==> config.mk <==
export PLATFORM = asap7
export DESIGN_NAME = mem_arbiter_flat
export DESIGN_NICKNAME = d
export VERILOG_FILES = /design/src/rtl/mem_arbiter_if.sv /design/src/rtl/mem_arbiter.sv /design/src/flat_wrapper.sv
export SDC_FILE = /design/constraint.sdc
export NUM_CORES = 1
export LEC_CHECK = 0
export BUFFER_PORTS_ARGS = -buffer_cell BUFx2_ASAP7_75t_R
export CORE_MARGIN = 1.2
export CORE_UTILIZATION = 31
export CORNER = TC
export CTS_BUF_LIST = BUFx4_ASAP7_75t_R
export CTS_CLUSTER_DIAMETER = 25
export DETAILED_ROUTE_END_ITERATION = 7
export PLACE_DENSITY = 0.92
export SLEW_MARGIN = 20
export SYNTH_ARGS = -nofsm -noshare
export SYNTH_HDL_FRONTEND = slang
export SYNTH_SLANG_ARGS = --single-unit
==> constraint.sdc <==
# times in ps, capacitances in fF
create_clock -name CLK -period 580 [get_ports CLK]
set_clock_uncertainty 10 [all_clocks]
set_input_delay 58 -clock CLK [delete_from_list [all_inputs] [get_ports CLK]]
set_output_delay 58 -clock CLK [all_outputs]
set_load 0.5 [all_outputs]
==> src/rtl/mem_arbiter_if.sv <==
// Bus bundle for mem_arbiter: icache fetch port, dcache load/store port and the single RAM port.
// The master modport is the arbiter's view; slave is the caches-plus-RAM side.
interface mem_arbiter_if #(
  parameter int ADDR_W = 32,
  parameter int DATA_W = 32
);
  logic              iREN;
  logic [ADDR_W-1:0] iaddr;
  logic              iwait;
  logic [DATA_W-1:0] iload;

  logic              dREN;
  logic              dWEN;
  logic [ADDR_W-1:0] daddr;
  logic [DATA_W-1:0] dstore;
  logic              dwait;
  logic [DATA_W-1:0] dload;

  logic              ramREN;
  logic              ramWEN;
  logic [ADDR_W-1:0] ramaddr;
  logic [DATA_W-1:0] ramstore;
  logic [DATA_W-1:0] ramload;
  logic [1:0]        ramstate;

  logic              merr;

  modport master (
    input  iREN, iaddr, dREN, dWEN, daddr, dstore, ramload, ramstate,
    output iwait, iload, dwait, dload, ramREN, ramWEN, ramaddr, ramstore, merr
  );

  modport slave (
    output iREN, iaddr, dREN, dWEN, daddr, dstore, ramload, ramstate,
    input  iwait, iload, dwait, dload, ramREN, ramWEN, ramaddr, ramstore, merr
  );
endinterface

==> src/rtl/mem_arbiter.sv <==
// Shares the single RAM port between instruction fetch and data load/store.
// Data has priority; a saturating starvation counter forces a fetch grant after STARVE_LIMIT data completions.
module mem_arbiter #(
  parameter int ADDR_W       = 32,
  parameter int DATA_W       = 32,
  parameter int STARVE_LIMIT = 4
) (
  input logic           CLK,
  input logic           nRST,
  mem_arbiter_if.master bus
);

  localparam int                  STARVE_W   = $clog2(STARVE_LIMIT + 1);
  localparam logic [STARVE_W-1:0] STARVE_MAX = STARVE_W'(STARVE_LIMIT);
  localparam logic [1:0]          RAM_ACCESS = 2'd2;
  localparam logic [1:0]          RAM_ERROR  = 2'd3;
  localparam logic [ADDR_W-1:0]   ADDR_ZERO  = '0;
  localparam logic [DATA_W-1:0]   DATA_ZERO  = '0;

  typedef enum logic [1:0] {
    IDLE  = 2'd0,
    GNT_I = 2'd1,
    GNT_D = 2'd2
  } state_t;

  state_t              state;
  state_t              state_next;
  state_t              arb_pick;
  logic [STARVE_W-1:0] starve;
  logic [STARVE_W-1:0] starve_next;
  logic                dreq;
  logic                ram_done;
  logic                done_i;
  logic                done_d;
  logic                fetch_forced;

  assign dreq     = bus.dREN | bus.dWEN;
  assign ram_done = (state != IDLE) &&
                    ((bus.ramstate == RAM_ACCESS) || (bus.ramstate == RAM_ERROR));
  assign done_i   = ram_done && (state == GNT_I);
  assign done_d   = ram_done && (state == GNT_D);

  always_ff @(posedge CLK) begin
    if (!nRST) begin
      state  <= IDLE;
      starve <= '0;
    end else begin
      state  <= state_next;
      starve <= starve_next;
    end
  end

  // The forcing test uses the count including a data completion happening this cycle,
  // so exactly STARVE_LIMIT data completions go through before fetch wins.
  always_comb begin
    starve_next = starve;
    if (!bus.iREN) begin
      starve_next = '0;
    end else if (done_i) begin
      starve_next = '0;
    end else if (done_d && (starve != STARVE_MAX)) begin
      starve_next = starve + 1'b1;
    end
  end

  assign fetch_forced = (starve_next == STARVE_MAX);

  always_comb begin
    arb_pick = IDLE;
    if (dreq && bus.iREN && fetch_forced) begin
      arb_pick = GNT_I;
    end else if (dreq) begin
      arb_pick = GNT_D;
    end else if (bus.iREN) begin
      arb_pick = GNT_I;
    end
  end

  // Data keeps its priority across its own completions (bounded by starve); a completed
  // fetch never re-wins in its completion cycle, so only the data side is considered there.
  always_comb begin
    state_next = state;
    case (state)
      IDLE: begin
        state_next = arb_pick;
      end
      GNT_I: begin
        if (done_i) begin
          state_next = dreq ? GNT_D : IDLE;
        end else if (!bus.iREN) begin
          state_next = IDLE;
        end
      end
      GNT_D: begin
        if (done_d) begin
          state_next = arb_pick;
        end else if (!dreq) begin
          state_next = IDLE;
        end
      end
      default: begin
        state_next = IDLE;
      end
    endcase
  end

  // RAM side is decoded from the grant only; a write wins over a simultaneous read.
  always_comb begin
    bus.ramREN   = 1'b0;
    bus.ramWEN   = 1'b0;
    bus.ramaddr  = ADDR_ZERO;
    bus.ramstore = DATA_ZERO;
    case (state)
      GNT_I: begin
        bus.ramREN  = 1'b1;
        bus.ramaddr = bus.iaddr;
      end
      GNT_D: begin
        bus.ramWEN   = bus.dWEN;
        bus.ramREN   = bus.dREN & ~bus.dWEN;
        bus.ramaddr  = bus.daddr;
        bus.ramstore = bus.dstore;
      end
      default: begin
        bus.ramREN = 1'b0;
      end
    endcase
  end

  assign bus.iwait = ~done_i;
  assign bus.dwait = ~done_d;
  assign bus.iload = bus.ramload;
  assign bus.dload = bus.ramload;
  assign bus.merr  = ram_done && (bus.ramstate == RAM_ERROR);

endmodule

==> src/flat_wrapper.sv <==
// flat-port wrapper written by rule: the top's interface ports become plain ports
module mem_arbiter_flat 
#(
  parameter int ADDR_W       = 32,
  parameter int DATA_W       = 32,
  parameter int STARVE_LIMIT = 4
)
  (CLK, nRST, bus_iREN, bus_iaddr, bus_dREN, bus_dWEN, bus_daddr, bus_dstore, bus_ramload, bus_ramstate, bus_iwait, bus_iload, bus_dwait, bus_dload, bus_ramREN, bus_ramWEN, bus_ramaddr, bus_ramstore, bus_merr);
  mem_arbiter_if #(.ADDR_W(ADDR_W), .DATA_W(DATA_W)) bus_i ();
  input logic CLK;
  input logic nRST;
  input wire logic [$bits(bus_i.iREN)-1:0] bus_iREN;
  input wire logic [$bits(bus_i.iaddr)-1:0] bus_iaddr;
  input wire logic [$bits(bus_i.dREN)-1:0] bus_dREN;
  input wire logic [$bits(bus_i.dWEN)-1:0] bus_dWEN;
  input wire logic [$bits(bus_i.daddr)-1:0] bus_daddr;
  input wire logic [$bits(bus_i.dstore)-1:0] bus_dstore;
  input wire logic [$bits(bus_i.ramload)-1:0] bus_ramload;
  input wire logic [$bits(bus_i.ramstate)-1:0] bus_ramstate;
  output wire logic [$bits(bus_i.iwait)-1:0] bus_iwait;
  output wire logic [$bits(bus_i.iload)-1:0] bus_iload;
  output wire logic [$bits(bus_i.dwait)-1:0] bus_dwait;
  output wire logic [$bits(bus_i.dload)-1:0] bus_dload;
  output wire logic [$bits(bus_i.ramREN)-1:0] bus_ramREN;
  output wire logic [$bits(bus_i.ramWEN)-1:0] bus_ramWEN;
  output wire logic [$bits(bus_i.ramaddr)-1:0] bus_ramaddr;
  output wire logic [$bits(bus_i.ramstore)-1:0] bus_ramstore;
  output wire logic [$bits(bus_i.merr)-1:0] bus_merr;
  assign bus_i.iREN = bus_iREN;
  assign bus_i.iaddr = bus_iaddr;
  assign bus_i.dREN = bus_dREN;
  assign bus_i.dWEN = bus_dWEN;
  assign bus_i.daddr = bus_daddr;
  assign bus_i.dstore = bus_dstore;
  assign bus_i.ramload = bus_ramload;
  assign bus_i.ramstate = bus_ramstate;
  assign bus_iwait = bus_i.iwait;
  assign bus_iload = bus_i.iload;
  assign bus_dwait = bus_i.dwait;
  assign bus_dload = bus_i.dload;
  assign bus_ramREN = bus_i.ramREN;
  assign bus_ramWEN = bus_i.ramWEN;
  assign bus_ramaddr = bus_i.ramaddr;
  assign bus_ramstore = bus_i.ramstore;
  assign bus_merr = bus_i.merr;
  mem_arbiter #(.ADDR_W(ADDR_W), .DATA_W(DATA_W), .STARVE_LIMIT(STARVE_LIMIT)) u_core (.CLK(CLK), .nRST(nRST), .bus(bus_i));
endmodule
==> reports/summary.md <==
Once placement completed, the tool counted placed cells totaling 335. The count of boundary I/O pins was 268. The logs give 1 for the count of synthesis-stage warnings from yosys and 0 for the number of endpoints with negative hold slack in the final report. Clock tree synthesis inserted a total of 3 buffers.

The logs give 70.6% for the headroom to the max-slew limit and 38 for the largest net degree at the start of global routing. Detailed placement ended at an HPWL of 614 um. The total area inside the core boundary comes to 55.1 sq um. The tree is rooted in a BUFx4_ASAP7_75t_R. The minimum period implied by the final worst setup slack is 376 ps. The maximum cell stage delay along the critical path was 67 ps; the final wirelength was 707 um. The clock passes through at most 2 buffers. The floorplan has 27 rows.

At the worst endpoint, the arrival time is 308 ps. The number of hold-repair buffers added at the cts stage is 0, and the number of distinct library cell variants in the gate-level netlist after synthesis is 26. The path class of the tightest hold or removal check is in -> reg. Once layout is complete, the utilization of the core stands at 48.8%. For the pin with the worst max-slew slack, the measured transition is 94.0 ps. Traced cell by cell, the critical path runs through INVx3 -> AND2x2 -> AO22x1 -> BUFx2. TritonCTS built the clock tree.

Dividing total power by cell area gives a power density of 2700 nW/um^2. The run gives 7.90% as the total routing resource utilization after global routing. Across all hold checks on the routed design, the worst slack comes to 26.3 ps.

For the number of inserted diodes, the log shows 0. In this run the mean area of a mapped cell was 0.0971 sq um. The number of vias in the routed layout is 2121, and the number of max-capacitance violations reported is 0. The run gives 339 as the filler-free cell count of the finished design. The number of detailed-route iterations in the first pass is 2. The tools report the post-synthesis instance area as 18.2 sq um. Nature of the critical path startpoint: a flip-flop.

Share of final-layout standard cells stronger than drive strength 1: 67.7%. The number of pins exceeding their max-slew limit in the final report came out at 0. Input and output buffers added on the ports amount to 171. The net count of the mapped netlist is 322.

Total DRC errors in the routed layout: 0. The number of sinks driven by the clock tree is 5, and the deepest level of the CTS H-tree is 1. The count of final setup violators was 0; the share of the clock period used by the worst path was 64.9%. After detailed routing, the average wire length per cell comes to 2.09 um. For the sequential standard cell area, the log shows 1.46 sq um. Once the clock tree was built, the setup fixing pass inserted 0 buffers. The die is 10.1 um tall. The global-route wire length before repair was 1.01 mm; the via count of the first global-routing pass was 2096. The critical path contains buffers and inverters numbering 2 combined. After filler insertion, the fill cell instance count of the layout stands at 317. The detailed router finished its first iteration with 57 violations. Data on the critical path is required at its endpoint by 512 ps. The initial utilization of the core area, before any placement, comes to 32.9%.

In this run the static leakage power is 0.0239 uW. Family with the most delay on the worst path: buffers and inverters. For the area of the multi-input gates, the log shows 10.5 sq um. The master of the slowest instance on the critical path was DFFHQNx1_ASAP7_75t_R. The final estimated routing congestion in global placement was 0.560; the latest clock arrival within the worst-skew pair was 45 ps. After the last flow step, the layout net total stands at 421. The critical path in this run is classified as reg -> out.

The synthesized design contains 5 register bits. The average vias per placed instance was 6.26. The total overflow left after global routing is 0. The critical path capture point type was an output pin.

Post-placement cell area: 26.5 sq um. The count of nets left with antenna violations once routing finished came out at 0. The floorplan step defined a die boundary enclosing 101 sq um. The largest driver fanout on the critical path is 37.

Setup repair after global routing left no endpoint under its margin. From synthesis to final layout, the design area changed by 48.3%. Post-CTS repair changed the size of 0 cells.

The worst-case IR drop observed on VDD is 0.556 mV. From left edge to right edge, the die measures 10.1 um. With fillers left out, the area of the finished cells amounts to 26.9 sq um.

Synthesis produced 187 cells. Clock-pin slew was measured on the worst setup and hold paths at 11 ps. The flow ran to the end, and the final reports show no timing, DRC or antenna violations. For this run, the top clock speed supported by timing is 2660 MHz. The sequential share of the synthesized area was 8.03%. For the final routed database, the setup TNS stands at 0 ps.
## power breakdown
group | total, uW | internal [uW] | switching [uW]
Sequential | 11.6 | 10.9 | 0.670
Combinational | 44.6 | 27.5 | 17.1
Clock | 16.4 | 12.2 | 4.25
Total | 72.6 | 50.5 | 22.0
## stage by stage
stage          setup WS [ps]  total power [uW]
3_5_place_dp             260              56.8
4_1_cts                  210              73.5
2_1_floorplan            343              39.1
5_1_grt                  190              76.1
6_report                 204              72.6
3_3_place_gp             265              56.2
## final timing paths
check	from	depth (start not counted)	end	slack (ps)
setup / recovery	u_core.state[1]	4	bus_ramaddr[3]	204
hold / removal	nRST	2	u_core.starve[0]	26
setup reg to reg	u_core.state[1]	4	u_core.state[1]	299
hold reg to reg	u_core.starve[0]	2	u_core.starve[1]	70
## synth_stat cells (all sizes together)
library cell / count / area, sq um
AND2: 4 / 0.350
AND3: 38 / 3.32
AND4: 2 / 0.219
AND5: 1 / 0.292
AO21: 4 / 0.365
AO22: 32 / 4.20
AO221: 1 / 0.146
AOI21: 1 / 0.117
AOI211: 1 / 0.175
BUF: 78 / 5.77
DFFHQN: 5 / 1.46
INV: 9 / 0.452
OA21: 1 / 0.102
OA211: 2 / 0.233
OA31: 1 / 0.219
OAI21: 1 / 0.117
OR2: 1 / 0.0875
OR3: 4 / 0.365
XNOR2: 1 / 0.160
## logic make-up after synthesis
kind of cell,count (synthesis),share of synthesized area (%)
xor gates and xnor gates,1,0.884
and+or+nand+nor,50,25.5
buffers and inverters,87,34.3
AOI/OAI and AO/OA,44,31.2
DFF,5,8.03
## layer usage
metal  up-vias  GRT usage (%)  routed length (um)
M2         893           13.3                 193
M3         228           12.2                 253
M5          35           6.32                 109
M7           -              0                   0
M6           0           2.08                  16
M1         800              -                   -
M4         165           6.74                 134
## worst reg2reg max path, stage by stage (launching register included)
cell                  delay (ps)
DFFHQNx1_ASAP7_75t_R          67
INVx3_ASAP7_75t_R             49
AND2x2_ASAP7_75t_R            77
AND3x1_ASAP7_75t_R            40
OA31x2_ASAP7_75t_R            29
## state kept, by name, indices dropped and copies added (netlist names)
name           cells
u_core.starve      3
u_core.state       2
## final cells by class
| class | instances | area share [%] |
|---|---|---|
| Clock buffer | 4 | 1.52 |
| Multi-Input combinational cell | 95 | 38.9 |
| Tap cell | 54 | 5.85 |
| Inverter | 9 | 1.68 |
| Timing Repair Buffer | 172 | 46.6 |
| Sequential cell | 5 | 5.42 |
## layout by cell type (no fill, tap or decap), types with 2 or more instances in the layout
cell,instances
AO22x1_ASAP7_75t_R,32
BUFx4_ASAP7_75t_R,4
BUFx2_ASAP7_75t_R,171
INVx2_ASAP7_75t_R,2
AO21x1_ASAP7_75t_R,3
INVx1_ASAP7_75t_R,6
AND3x1_ASAP7_75t_R,38
OR3x1_ASAP7_75t_R,3
OA211x2_ASAP7_75t_R,2
DFFHQNx1_ASAP7_75t_R,5
AND2x2_ASAP7_75t_R,4
(Power assumes the default switching activity.)
